<file path="config.mk">
export PLATFORM = asap7
export DESIGN_NAME = mux_arb_nto1
export DESIGN_NICKNAME = d
export VERILOG_FILES = /design/src/rtl/mux_arb_nto1_pkg.sv /design/src/rtl/mux_arb_nto1_rr_pick.sv /design/src/rtl/mux_arb_nto1.sv
export SDC_FILE = /design/constraint.sdc
export NUM_CORES = 1
export LEC_CHECK = 0
export BUFFER_PORTS_ARGS = -buffer_cell BUFx4_ASAP7_75t_R
export CORE_ASPECT_RATIO = 1.5
export CORE_MARGIN = 1
export CORE_UTILIZATION = 46
export CORNER = BC
export CTS_BUF_LIST = BUFx8_ASAP7_75t_R
export CTS_CLUSTER_DIAMETER = 15
export CTS_CLUSTER_SIZE = 20
export DETAILED_ROUTE_END_ITERATION = 12
export PLACE_DENSITY_LB_ADDON = 0.2
export SLEW_MARGIN = 20
export SYNTH_ARGS = -nofsm -noshare
export SYNTH_HDL_FRONTEND = slang
export SYNTH_HIERARCHICAL = 1
export SYNTH_MINIMUM_KEEP_SIZE = 0
export SYNTH_SLANG_ARGS = --single-unit
</file>
<file path="constraint.sdc">
# times in ps, capacitances in fF
create_clock -name clk -period 210 [get_ports clk]
set_input_delay 31.5 -clock clk [delete_from_list [all_inputs] [get_ports clk]]
set_output_delay 31.5 -clock clk [all_outputs]
set_load 5 [all_outputs]
</file>
<file path="src/rtl/mux_arb_nto1_pkg.sv">
// Shared types and helpers for the N:1 arbitrating multiplexer.
package mux_pkg;

    typedef enum logic {ARB_FIXED = 1'b0, ARB_RR = 1'b1} arb_mode_t;
    typedef enum logic {EMPTY = 1'b0, FULL = 1'b1} out_state_t;

    localparam int unsigned MAX_CHANNELS = 16;
    localparam int unsigned MAX_SEL_W    = $clog2(MAX_CHANNELS);

    // Index of the set bit in a one-hot (or zero) vector.
    function automatic logic [MAX_SEL_W-1:0] onehot_to_idx(input logic [MAX_CHANNELS-1:0] oh);
        logic [MAX_SEL_W-1:0] idx;
        idx = '0;
        for (int unsigned i = 0; i < MAX_CHANNELS; i++) begin
            if (oh[i]) idx = idx | MAX_SEL_W'(i);
        end
        return idx;
    endfunction

endpackage

</file>
<file path="src/rtl/mux_arb_nto1_rr_pick.sv">
// Combinational search: first asserted request at or after ptr, wrapping modulo CHANNELS.
module rr_pick
    import mux_pkg::*;
#(
    parameter  int unsigned CHANNELS = 4,
    localparam int unsigned SEL_W    = $clog2(CHANNELS)
) (
    input  logic [CHANNELS-1:0] req,
    input  logic [SEL_W-1:0]    ptr,
    output logic [SEL_W-1:0]    winner,
    output logic                any
);

    logic [CHANNELS-1:0] onehot;
    logic                found;
    int unsigned         pos;

    always_comb begin
        onehot = '0;
        found  = 1'b0;
        pos    = 0;
        for (int unsigned i = 0; i < CHANNELS; i++) begin
            pos = (32'(ptr) + i) % CHANNELS;
            if (!found && req[SEL_W'(pos)]) begin
                found               = 1'b1;
                onehot[SEL_W'(pos)] = 1'b1;
            end
        end
        winner = SEL_W'(onehot_to_idx(MAX_CHANNELS'(onehot)));
    end

    assign any = |req;

endmodule

</file>
<file path="src/rtl/mux_arb_nto1.sv">
// N-channel to 1 arbitrating multiplexer with a registered, handshaked output stage.
module mux_arb_nto1
    import mux_pkg::*;
#(
    parameter  int unsigned n        = 8,
    parameter  int unsigned CHANNELS = 4,
    parameter  arb_mode_t   MODE     = ARB_RR,
    localparam int unsigned SEL_W    = $clog2(CHANNELS)
) (
    input  logic                  clk,
    input  logic                  rst,
    input  logic                  en,
    input  logic [CHANNELS*n-1:0] in_data,
    input  logic [CHANNELS-1:0]   in_valid,
    output logic [CHANNELS-1:0]   in_ready,
    output logic [n-1:0]          out_data,
    output logic                  out_valid,
    input  logic                  out_ready,
    output logic [SEL_W-1:0]      grant
);

    out_state_t       state;
    logic [SEL_W-1:0] ptr;
    logic [SEL_W-1:0] pick_ptr;
    logic [SEL_W-1:0] winner;
    logic [SEL_W-1:0] ptr_next;
    logic             any;
    logic             load;
    logic [n-1:0]     win_data;

    // Fixed priority is a round-robin search that always starts at channel 0.
    assign pick_ptr = (MODE == ARB_RR) ? ptr : '0;

    rr_pick #(.CHANNELS(CHANNELS)) u_pick (
        .req    (in_valid),
        .ptr    (pick_ptr),
        .winner (winner),
        .any    (any)
    );

    assign out_valid = (state == FULL);
    assign load      = en && any && (!out_valid || out_ready);
    assign in_ready  = (load && !rst) ? (CHANNELS'(1) << winner) : '0;
    assign ptr_next  = (winner == SEL_W'(CHANNELS - 1)) ? '0 : winner + SEL_W'(1);

    // Compare-and-select so only the winning slice can reach the output register.
    always_comb begin
        win_data = '0;
        for (int unsigned k = 0; k < CHANNELS; k++) begin
            if (SEL_W'(k) == winner) win_data = in_data[k*n +: n];
        end
    end

    always_ff @(posedge clk or posedge rst) begin
        if (rst) begin
            state    <= EMPTY;
            out_data <= '0;
            grant    <= '0;
            ptr      <= '0;
        end else begin
            case (state)
                EMPTY: begin
                    if (load) begin
                        state    <= FULL;
                        out_data <= win_data;
                        grant    <= winner;
                        if (MODE == ARB_RR) ptr <= ptr_next;
                    end
                end
                FULL: begin
                    if (load) begin
                        out_data <= win_data;
                        grant    <= winner;
                        if (MODE == ARB_RR) ptr <= ptr_next;
                    end else if (out_ready) begin
                        state <= EMPTY;
                    end
                end
                default: state <= EMPTY;
            endcase
        end
    end

endmodule

</file>
Word-level counts from Yosys, hierarchy flattened
Cells that the tools add are included.

Register bits after elaboration: 13. Latch bits: 0. Bits in writable memories: 0. Bits in read-only memories: 0. Output and inout bits: 15. Logic and storage cells: 82. Memories kept: 0.

Add/sub/neg operators: 4. Multipliers: 0. Div/mod/pow operators: 0. Magnitude comparators: 8. Equality and inequality tests: 4. Shift operators: 1. Multiplexer cells: 39. Bitwise gates (word level): 4. Reduce and logical (&&, ||, !) cells: 18.

Operators with widths (number): 8-bit two-way mux (5); 4-bit two-way mux (5); 1-bit two-way mux (15); 2-bit by 3-bit less-than comparator with 1-bit output (second input constant) (4); 4-bit OR (3); 1-bit logical AND (10); 2-bit two-way mux (5); 1-bit binary-select mux with 2-bit select (4); 1-bit demux with 2-bit select (4); 2-bit by 1-bit >= comparator with 1-bit output (second input constant) (4); 1-bit logical NOT (5); 2-bit by 1-bit adder with 2-bit output (second input constant) (2); 2-bit adder (second input constant) (2); 2-bit equality test (first input constant) (2); 4-bit OR reduction (1); 1-bit by 2-bit << shifter with 4-bit output (first input constant) (1); 1-bit by 2-bit equality test with 1-bit output (first input constant) (1); 2-bit equality test (second input constant) (1); 2-bit logical NOT (1); 1-bit case mux with 2 select lines (1); 1-bit logical OR (1); 1-bit inverter (1).

Longest topological paths before layout
Gate-level depths: netlist (run 1).

Depth in word-level cells: 21. Mapped depth: 9. Gate-level depth less buffers: 8.

Cells and area by module
Netlist (run 1), hierarchy kept.

Modules (own cells, without submodules): mux_arb_nto1 (times used 1, cells each 101, area an instance 15.980 um^2, sequential area each 4.928 um^2); rr_pick (times used 1, cells each 15, area an instance 1.400 um^2, sequential area each 0.000 um^2).

Worst setup path before layout (run 1)
OpenSTA, ideal clock, no wires.

Path kind: flip-flop to output port. Start point: reg ptr[1] (netlist: pick_ptr[1]). End point: out in_ready[2]. Data arrival time: 193.4 ps. Data required time: 178.5 ps. Slack: -14.9 ps. Cell stages (with the launch flop): 8. Cells stage by stage: DFFASRHQNx1 INVx1 BUFx6f OR3x1 OA211x2 AOI21x1 BUFx2 AND4x1.

Elaborated cells on any way between the ends: 52. Classes of those cells: add/sub (3); order compare (8); shift (1); mux (27); bitwise (3); reduce/logical (10).

RTL lines: start: declaration (RTL line mux_arb_nto1.sv:23) `logic [SEL_W-1:0] ptr;`; start signal: assignment (RTL line mux_arb_nto1.sv:67) `if (MODE == ARB_RR) ptr <= ptr_next;`; start signal: assignment (RTL line mux_arb_nto1.sv:74) `if (MODE == ARB_RR) ptr <= ptr_next;`; branches (longest 11 deep; another with 2-bit by 3-bit less-than comparator with 1-bit output); 4-bit two-way mux * (RTL line mux_arb_nto1_rr_pick.sv:24) `if (!found && req[SEL_W'(pos)]) begin`; 2-bit two-way mux (RTL line mux_arb_nto1_pkg.sv:15) `if (oh[i]) idx = idx | MAX_SEL_W'(i);`; 2-bit two-way mux * (RTL line mux_arb_nto1_pkg.sv:15); via winner[1] (RTL line mux_arb_nto1.sv:25) `logic [SEL_W-1:0] winner;`; 1-bit by 2-bit << shifter with 4-bit output * (RTL line mux_arb_nto1.sv:43) `assign in_ready = (load && !rst) ? (CHANNELS'(1) << winner) : '0;`; 4-bit two-way mux * (RTL line mux_arb_nto1.sv:43); end: declaration (RTL line mux_arb_nto1.sv:15) `output logic [CHANNELS-1:0] in_ready,`.

Mark *: on every way through the listed nets, which the timed path passes. The select of a mux whose other input is x is not followed.

Final worst setup path (run 1)
Start point: reg ptr[0] (netlist: pick_ptr[0]). End point: out in_ready[3].

Same word-level chain as after synthesis.

==> qor.yml, run 1 <==
status: "finished, violations left"
failed_checks: "setup timing"
wl_um: 372
start_util: 0.480
fin_worst_skew_ps: 0.898
synth_area_um2: 17.4
rrSetupSlack_ps: -16
numCtsBuffers: 3
synth_warnings: 33
die_w_um: 7.02
rows: 27
clkSlewWorstSetupHoldPaths_ps: 9
insertion_delay_ps: 32
grt_max_degree: 19
post-route-util: 0.742
max-slew-margin-rel: 0.881
synth.area.top_cells: "DFFASRHQNx1 28%, AO211x2 21%, AO31x2 11%, AND2x2 8.1%, INVx1 4.5%"
core_um2: 36.2
synth_top_area_frac: 0.284
cts_tree: "done"
rsz0062_at_grt: "yes"
worstReg2RegStart: "pick_ptr[0]"
grt_pass1_wl_um: 621
timing.fmax_mhz: 4240
synth_commonest_cells: "18 x INVx1, 16 x AND2x2, 16 x AO211x2"
crit_path_frequent_cell: "INVx2"
final_nets: 235
cp.depth: 7
place_ws_ps: -6.62
r2r_cells: 10
htreeDepth: 1
dr.pass1.iters: 2
wire_per_inst_um: 1.50
ys_ff_latch: 13
port_buffers: 54
crit_chain: "INVx2 -> INVx2 -> OR3x1 -> OA211x2 -> AOI21x1 -> AND4x2 -> BUFx6f"
end_kind: "primary output"
n_antenna_cell: 0
synth.most_common_cell: "INVx1"
clockRootBuffer: "BUFx8"
crit_type: "flop to primary output"
finalWorstSetupSlack_ps: -26.1
postRouteAntennaNets: 0
cp_num_buf_inv: 3
hold_path_class: "input port to async pin"
grt_use_total: 0.0719
crit_arrival_ps: 205
die_height_um: 9.53
drc_errors: 0
worstPathRequired_ps: 179
finalSetupViolCount: 13
syn_area_per_cell_um2: 0.150
grt.overflow.total: 0
p_per_area_mw_per_mm2: 28100
gp_congestion: 0.526
viasPerCell: 5.43
dp.final_hpwl_um: 314
io_pins: 55
synth-seq-area-share: 0.284
cp_top_family: "simple AND/OR/NAND/NOR gates"
syn_inst: 116
num_vias: 1346
synth_ff_type: "DFFASRHQNx1"
crit_path_start_kind: "flop"
layout-drive-gt1-share: 0.670
r2r_end: "pick_ptr[1]"
areaGrowthSynthToFinish_pct: 54.5
yosysTopAreaCell: "DFFASRHQNx1"
hold_viol_final: 0
slowest_stage: "DFFASRHQNx1"
irDropWorstVdd_uv: 11100
worstMarginPinSlew_ps: 37.9
clock_path_buffers: 2
drv_cap: 0
fin_crit_ps: 236
cpPeakStageDelay_ps: 42
fill_cells: 185
cts_sinks: 13
synth_cell_types: 26
grt_pass1_vias: 1340
slew_violations: 0
leakagePower_nw: 14.4
crit_fanout: 5
first_iter_violations: 28
async_flop_share: 1.00
fin_crit_sh: 1.12
dieArea_um2: 66.9
## through the flow
step	hold WS, ps	std cells	area (um2)	setup TNS, ps	power, mW
final	7.68	248	26.9	-198	0.755
after global routing	8.12	248	26.9	-247	0.779
after CTS	7.07	247	26.7	-178	0.751
after detailed placement	46.4	238	25.1	-53.4	0.615
after global placement	46.3	238	25.1	-5.59	0.606
after floorplan	35.2	128	18.1	-17.7	0.513
## repair_timing
action,CTS,global route
setup buffers,5,1
pin swaps,6,4
hold buffers,0,0
resized for setup,22,2
gates cloned,1,0
endpoints found under the setup margin,14,14
## power breakdown
part	leakage, nW	switching (mW)	internal (mW)
registers	1.54	0.0224	0.137
clock network	0.473	0.0321	0.0656
logic	12.4	0.235	0.263
## registers in the layout, summed over array words and instances (netlist names)
signal and flops:
grant 2, out_data 8, out_valid 1, pick_ptr 2
## layer usage
layer / GRT usage / wire [um] / up-vias
M3: 0.134 / 176 / 88
M4: 0.0310 / 36 / 29
M7: 0 / 0 / -
M1: - / - / 537
M2: 0.148 / 127 / 692
M5: 0.0418 / 31 / 0
M6: 0 / 0 / 0
## placed cells by master (no fill, tap or decap)
cell / instances
AO22x1: 1
INVx1: 17
BUFx8: 3
OR4x1: 1
AOI21x1: 2
NAND2x2: 1
INVx3: 1
AO211x2: 16
AO21x1: 1
OAI21x1: 2
BUFx3: 10
DFFASRHQNx1: 13
XNOR2x2: 1
TIEHIx1: 13
OA211x2: 2
BUFx6f: 9
INVx2: 4
NAND2x1: 3
AO32x1: 1
AO31x2: 8
NOR2x1: 9
AND4x2: 4
AND2x4: 6
BUFx4f: 1
OA21x2: 4
BUFx4: 50
AND2x2: 10
OR3x1: 1
## worst max-delay path by stage
stage	from	end	slack, ps
6_report	pick_ptr[0]	in_ready[3]	-26
5_1_grt	pick_ptr[0]	in_ready[2]	-30
4_1_cts	pick_ptr[0]	in_ready[2]	-25
3_5_place_dp	pick_ptr[1]	pick_ptr[1]	-7
3_3_place_gp	pick_ptr[1]	pick_ptr[1]	-2
2_1_floorplan	pick_ptr[1]	in_ready[0]	-6
## final cells by class
cell class | count | area, um2 | area share
tie | 13 | 0.569 | 0.0212
sequential | 13 | 4.93 | 0.183
tap | 54 | 1.57 | 0.0586
clock buffer | 3 | 0.525 | 0.0195
timing repair buffer | 70 | 7.41 | 0.276
multi-input combinational | 73 | 10.8 | 0.402
inverter | 21 | 1.01 | 0.0375
clock inverter | 1 | 0.0437 | 0.00163
## kinds of logic after synthesis
kind of cell    after synthesis  share of synthesized area
compound gates               37                      0.405
xor+xnor                      1                    0.00923
buf+inv                      29                      0.116
flops                        13                      0.284
other cells                   1                    0.00252
simple gates                 35                      0.184
(Power assumes the default switching activity.)
==> run 2: changes to the inputs <==
--- a/config.mk
+++ b/config.mk
@@ -8,7 +8,7 @@
 export BUFFER_PORTS_ARGS = -buffer_cell BUFx4_ASAP7_75t_R
 export CORE_ASPECT_RATIO = 1.5
 export CORE_MARGIN = 1
-export CORE_UTILIZATION = 46
+export CORE_UTILIZATION = 51
 export CORNER = BC
 export CTS_BUF_LIST = BUFx8_ASAP7_75t_R
 export CTS_CLUSTER_DIAMETER = 15
==> constraint.sdc (replaced) <==
# times in ps, capacitances in fF
create_clock -name clk -period 240 [get_ports clk]
set_input_delay 36 -clock clk [delete_from_list [all_inputs] [get_ports clk]]
set_output_delay 36 -clock clk [all_outputs]
set_load 5 [all_outputs]
==> run 2 against run 1 <==
  * The run now ends clean
  * Clock skew increased by 0.29 ps
  * Largest power group unchanged
  * Non-clock buffer count decreased by 1
  * First-iteration DRC count decreased by 7.1%
  * Critical path depth unchanged
  * Worst hold slack improved by 8.5 ps
  * Wire length decreased by 0.27%
  * Sequential power decreased by 13%
  * Utilization increased by 5.0 points
  * Highest routed layer unchanged
  * Clock power decreased by 11%
  * Register-to-register slack improved by 29 ps
  * Largest cell class unchanged
  * Flip-flop and latch count unchanged
  * Combinational power decreased by 15%
==> qor.yml, run 2 (synthesis results as in run 1) <==
areaGrowthSynthToFinish_pct: 50.2
cts_tree: "done"
die_w_um: 6.77
final_nets: 234
clkSlewWorstSetupHoldPaths_ps: 10
finalWorstSetupSlack_ps: 2.34
htreeDepth: 1
io_pins: 55
cts_sinks: 13
swShare: 0.387
rrSetupSlack_ps: 13
wl_m4_um: 37
r2r_cells: 10
die_height_um: 9.15
largest_register: "out_data"
hold_viol_final: 0
whs_ps: 16.1
n_antenna_cell: 0
status: "complete, no violations"
grt_pass1_wl_um: 609
power_frac_comb: 0.651
grt_max_degree: 21
layout-drive-gt1-share: 0.648
p_seq_frac: 0.215
layout_common_cells: "50 x BUFx4, 17 x INVx1, 16 x AND2x2, 16 x AO211x2"
numCtsBuffers: 3
fin_crit_sh: 0.990
finalSetupViolCount: 0
largest_reg_flops: 8
leakagePower_nw: 13.5
routed-wl-m3_um: 189
dp.cells: 233
fin_crit_ps: 238
grt.overflow.total: 0
place_ws_ps: 18.4
viasPerCell: 5.38
top_layer_used: "M5"
crit_arrival_ps: 202
crit_path_start_kind: "flop"
cts-hold-fix-buffers: 0
cpPeakStageDelay_ps: 41
first_iter_violations: 26
crit_fanout: 6
worstPathRequired_ps: 204
clock_path_buffers: 2
wire_per_inst_um: 1.51
end_kind: "primary output"
gp_congestion: 0.513
clockRootBuffer: "BUFx8"
timing.fmax_mhz: 4210
start_util: 0.527
clockPowerShare: 0.134
insertion_delay_ps: 33
port_buffers: 54
dr.pass1.iters: 2
dp.final_hpwl_um: 309
switchingPower_mw: 0.251
max-slew-margin-rel: 0.863
slowest_stage: "DFFASRHQNx1"
internal-power_mw: 0.398
core_um2: 33.0
crit_type: "flop to primary output"
p_per_area_mw_per_mm2: 24800
crit_chain: "INVx2 -> BUFx3 -> OAI21x1 -> AO32x1 -> AOI21x1 -> AND4x1 -> BUFx6f"
fill_cells: 171
dieArea_um2: 61.9
hold_path_class: "input port to async pin"
final_common_cell: "BUFx4"
fin_worst_skew_ps: 1.19
r2r_end: "out_data[0]"
slew_violations: 0
rows: 26
wl_m2_um: 120
worstReg2RegStart: "pick_ptr[1]"
final_cells: 245
irDropWorstVdd_uv: 10100
worstMarginPinSlew_ps: 43.7
num_vias: 1318
postRouteAntennaNets: 0
wl_um: 371
rsz0062_at_grt: "yes"
grt_pass1_vias: 1367
drv_cap: 0
grt_use_total: 0.0781
design_power_total_mw: 0.648
drc_errors: 0
-- run 2: cell count changes in the layout (fill, tap and decap cells not counted), sizes merged --
cell | before | now
BUF | 73 | 72
-- run 2: worst max-delay path by stage --
stage                     start          end  cells past startpoint
finish              pick_ptr[1]  in_ready[3]                      7
global route        pick_ptr[1]  in_ready[3]                      7
CTS                 pick_ptr[0]  in_ready[3]                      7
detailed placement  pick_ptr[0]  out_data[5]                      9
global placement    pick_ptr[0]  out_data[1]                      9
floorplan           pick_ptr[1]  in_ready[2]                      7
-- run 2: cell type report --
class	instances	area, um2	share of cell area
multi-input combinational	73	10.4	0.398
timing repair buffer	69	7.12	0.273
sequential	13	4.93	0.189
tap	52	1.52	0.0581
inverter	21	1.01	0.0385
tie	13	0.569	0.0218
clock buffer	3	0.525	0.0201
clock inverter	1	0.0437	0.00168
-- run 2: through the flow --
step	utilization	TNS (ps)	area (um2)
after CTS	0.778	0	25.7
final	0.791	0	26.1
after global routing	0.791	-5.60	26.1
after detailed placement	0.745	0	24.6
after global placement	0.745	0	24.6
after floorplan	-	0	17.9
-- run 2: power by group through the flow --
stage	clock network, mW	logic, mW	registers [mW]
floorplan	0	0.304	0.137
global placement	0	0.382	0.139
detailed placement	0	0.388	0.140
CTS	0.0869	0.407	0.140
global route	0.0886	0.437	0.141
finish	0.0870	0.422	0.139
-- run 2: worst max-delay path: cells and delay by family (launching register included) --
kind                   cells  cell delay (ps)
AND/OR/NAND/NOR            1               30
buffers and inverters      3               42
flip-flops                 1               41
AO/OA/AOI/OAI              3               54
-- run 2: what timing repair did --
action | CTS | global route
pin swaps | 3 | 3
setup endpoints to repair | 4 | 4
setup buffers | 5 | 3
resized for setup | 6 | 6
-- run 2: metal layers --
metal | up-vias | GRT usage
M7 | - | 0
M6 | 0 | 0
M5 | 0 | 0.0394
M4 | 25 | 0.0377
M3 | 86 | 0.159
M2 | 672 | 0.144
M1 | 535 | -
==> run 3: changes to the inputs <==
--- a/config.mk
+++ b/config.mk
@@ -8,7 +8,7 @@
 export BUFFER_PORTS_ARGS = -buffer_cell BUFx4_ASAP7_75t_R
 export CORE_ASPECT_RATIO = 1.5
 export CORE_MARGIN = 1
-export CORE_UTILIZATION = 51
+export CORE_UTILIZATION = 49
 export CORNER = BC
 export CTS_BUF_LIST = BUFx8_ASAP7_75t_R
 export CTS_CLUSTER_DIAMETER = 15
@@ -18,6 +18,4 @@
 export SLEW_MARGIN = 20
 export SYNTH_ARGS = -nofsm -noshare
 export SYNTH_HDL_FRONTEND = slang
-export SYNTH_HIERARCHICAL = 1
-export SYNTH_MINIMUM_KEEP_SIZE = 0
 export SYNTH_SLANG_ARGS = --single-unit
==> run 3 against run 2 <==
  * Cell count fell by 10%
  * Critical endpoint is now in_ready[0]
  * Count of clock-buffer cells in the layout did not move
  * Combinational power fell by 43%
  * Largest power group unchanged
  * Sequential power fell by 14%
  * Critical path type unchanged
==> qor.yml, run 3 <==
slowest_stage: "DFFASRHQNx1"
status: "complete, no violations"
finalSetupViolCount: 0
synth_commonest_cells: "16 x INVx1, 13 x DFFASRHQNx1, 12 x AO21x1"
insertion_delay_ps: 33
holdPathStages: 2
slew_violations: 0
hold_path_class: "input port to flop"
rsz0062_at_grt: "no"
postRouteAntennaNets: 0
drv_cap: 0
cts_sinks: 13
layout_common_cells: "54 x BUFx4, 16 x INVx1, 13 x DFFASRHQNx1, 13 x TIEHIx1, 12 x AO21x1"
grt_use_total: 0.0898
areaGrowthSynthToFinish_pct: 50.8
hold_start: "en"
r2r_cells: 5
viasPerCell: 6.22
worstPathRequired_ps: 204
clock_path_buffers: 2
p_per_area_mw_per_mm2: 19800
largest_register: "out_data"
final_common_cell: "BUFx4"
numCtsBuffers: 3
port_buffers: 54
timing.fmax_mhz: 4360
synth_top_area_frac: 0.328
dieArea_um2: 57.2
core_um2: 29.0
leakagePower_nw: 11.9
r2r_end: "out_data[0]"
worstMarginPinSlew_ps: 57.7
grt_max_degree: 14
synth_area_um2: 15.0
die_height_um: 8.78
gp_congestion: 0.518
hold_end: "out_valid"
final_nets: 213
clockRootBuffer: "BUFx8"
irDropWorstVdd_uv: 8890
dr.pass1.iters: 2
crit_path_start_kind: "flop"
ys_ff_latch: 13
max-slew-margin-rel: 0.820
yosysTopAreaCell: "DFFASRHQNx1"
rows: 24
synth_warnings: 1
n_antenna_cell: 0
async_flop_share: 1.00
wire_per_inst_um: 1.85
drc_errors: 0
die_w_um: 6.52
grt_pass1_wl_um: 642
syn_area_per_cell_um2: 0.144
first_iter_violations: 13
hold_viol_final: 0
clkSlewWorstSetupHoldPaths_ps: 10
fin_worst_skew_ps: 1.48
end_kind: "primary output"
cpPeakStageDelay_ps: 62
synth.area.top_cells: "DFFASRHQNx1 33%, OA31x2 10%, AO222x2 8.2%, AO21x1 7.0%, AND4x2 6.2%"
synth-seq-area-share: 0.328
crit_fanout: 10
io_pins: 55
htreeDepth: 1
synth_ff_type: "DFFASRHQNx1"
grt.overflow.total: 0
crit_chain: "AO221x2 -> AND4x2 -> BUFx4"
largest_reg_flops: 8
cp_top_family: "flip-flops"
synth.most_common_cell: "INVx1"
rrSetupSlack_ps: 50
dp.final_hpwl_um: 334
grt_pass1_vias: 1410
syn_inst: 104
crit_arrival_ps: 193
tns_ps: 0
wl_um: 406
cts-hold-fix-buffers: 0
cts_tree: "done"
crit_type: "flop to primary output"
synth_cell_types: 27
fin_crit_sh: 0.956
start_util: 0.517
fin_crit_ps: 229
num_vias: 1368
post-route-util: 0.780
cp_num_buf_inv: 1
worstReg2RegStart: "pick_ptr[0]"
layout-drive-gt1-share: 0.599
==> run 3: cell types whose count changed after synthesis, moves of 4 or more <==
cell and delta:
AO211x2 -15, AO21x1 +11, NOR2x1 -8, AO31x2 -8
OA31x2 +7, AND4x1 -4, AND2x2 -9, AO222x2 +7
AND4x2 +8
==> run 3: worst max-delay path by stage <==
| stage | end | start | cells past startpoint |
|---|---|---|---|
| after floorplan | in_ready[0] | pick_ptr[1] | 5 |
| after global placement | in_ready[0] | pick_ptr[1] | 4 |
| after detailed placement | in_ready[0] | pick_ptr[1] | 4 |
| after CTS | in_ready[0] | pick_ptr[1] | 4 |
| after global routing | in_ready[0] | pick_ptr[0] | 3 |
| final | in_ready[0] | pick_ptr[0] | 3 |
==> run 3: report_power, final <==
part / internal [mW] / switching [mW] / leakage, nW / total, mW
Combinational: 0.126 / 0.115 / 9.87 / 0.240
Sequential: 0.106 / 0.0134 / 1.57 / 0.119
Clock: 0.0578 / 0.0311 / 0.489 / 0.0889
Total: 0.289 / 0.159 / 11.9 / 0.448
==> run 3: area by class of cell <==
| type | instances | area (um2) |
|---|---|---|
| clock buffer | 3 | 0.525 |
| clock inverter | 1 | 0.0583 |
| fill | 150 | 6.40 |
| inverter | 17 | 0.773 |
| multi-input combinational | 65 | 8.35 |
| sequential | 13 | 4.93 |
| tap | 48 | 1.40 |
| tie | 13 | 0.569 |
| timing repair buffer | 60 | 6.04 |
==> run 3: timing repair <==
item / CTS / global route
endpoints found under the setup margin: 0 / 1
setup buffers: 0 / 1
hold endpoints to repair: 0 / 0
resized for setup: 0 / 1
==> run 3: metrics by stage <==
stage	worst slack [ps]	area (um2)	power (mW)	hold slack (ps)	cells
global placement	38.5	22.0	0.354	39.3	215
CTS	0.186	22.5	0.446	22.0	219
detailed placement	36.4	22.0	0.357	40.0	215
global route	4.33	22.6	0.461	21.3	220
finish	10.5	22.6	0.448	22.2	220
floorplan	51.1	15.5	0.290	37.9	116
==> run 3: kinds of logic (layout without fill, tap and decap cells) <==
kind of cell	Yosys count	after routing	synth area share
AOI/OAI and AO/OA	41	41	0.394
buffers and inverters	25	81	0.114
DFF	13	13	0.328
other	1	13	0.00291
and+or+nand+nor	24	24	0.161
==> run 3: metal layers <==
layer / GRT usage / vias to the layer above / routed length (um)
M1: - / 513 / -
M2: 0.157 / 730 / 115
M3: 0.190 / 90 / 208
M4: 0.0349 / 35 / 41
M5: 0.0543 / 0 / 41
M6: 0 / 0 / 0
M7: 0 / - / 0
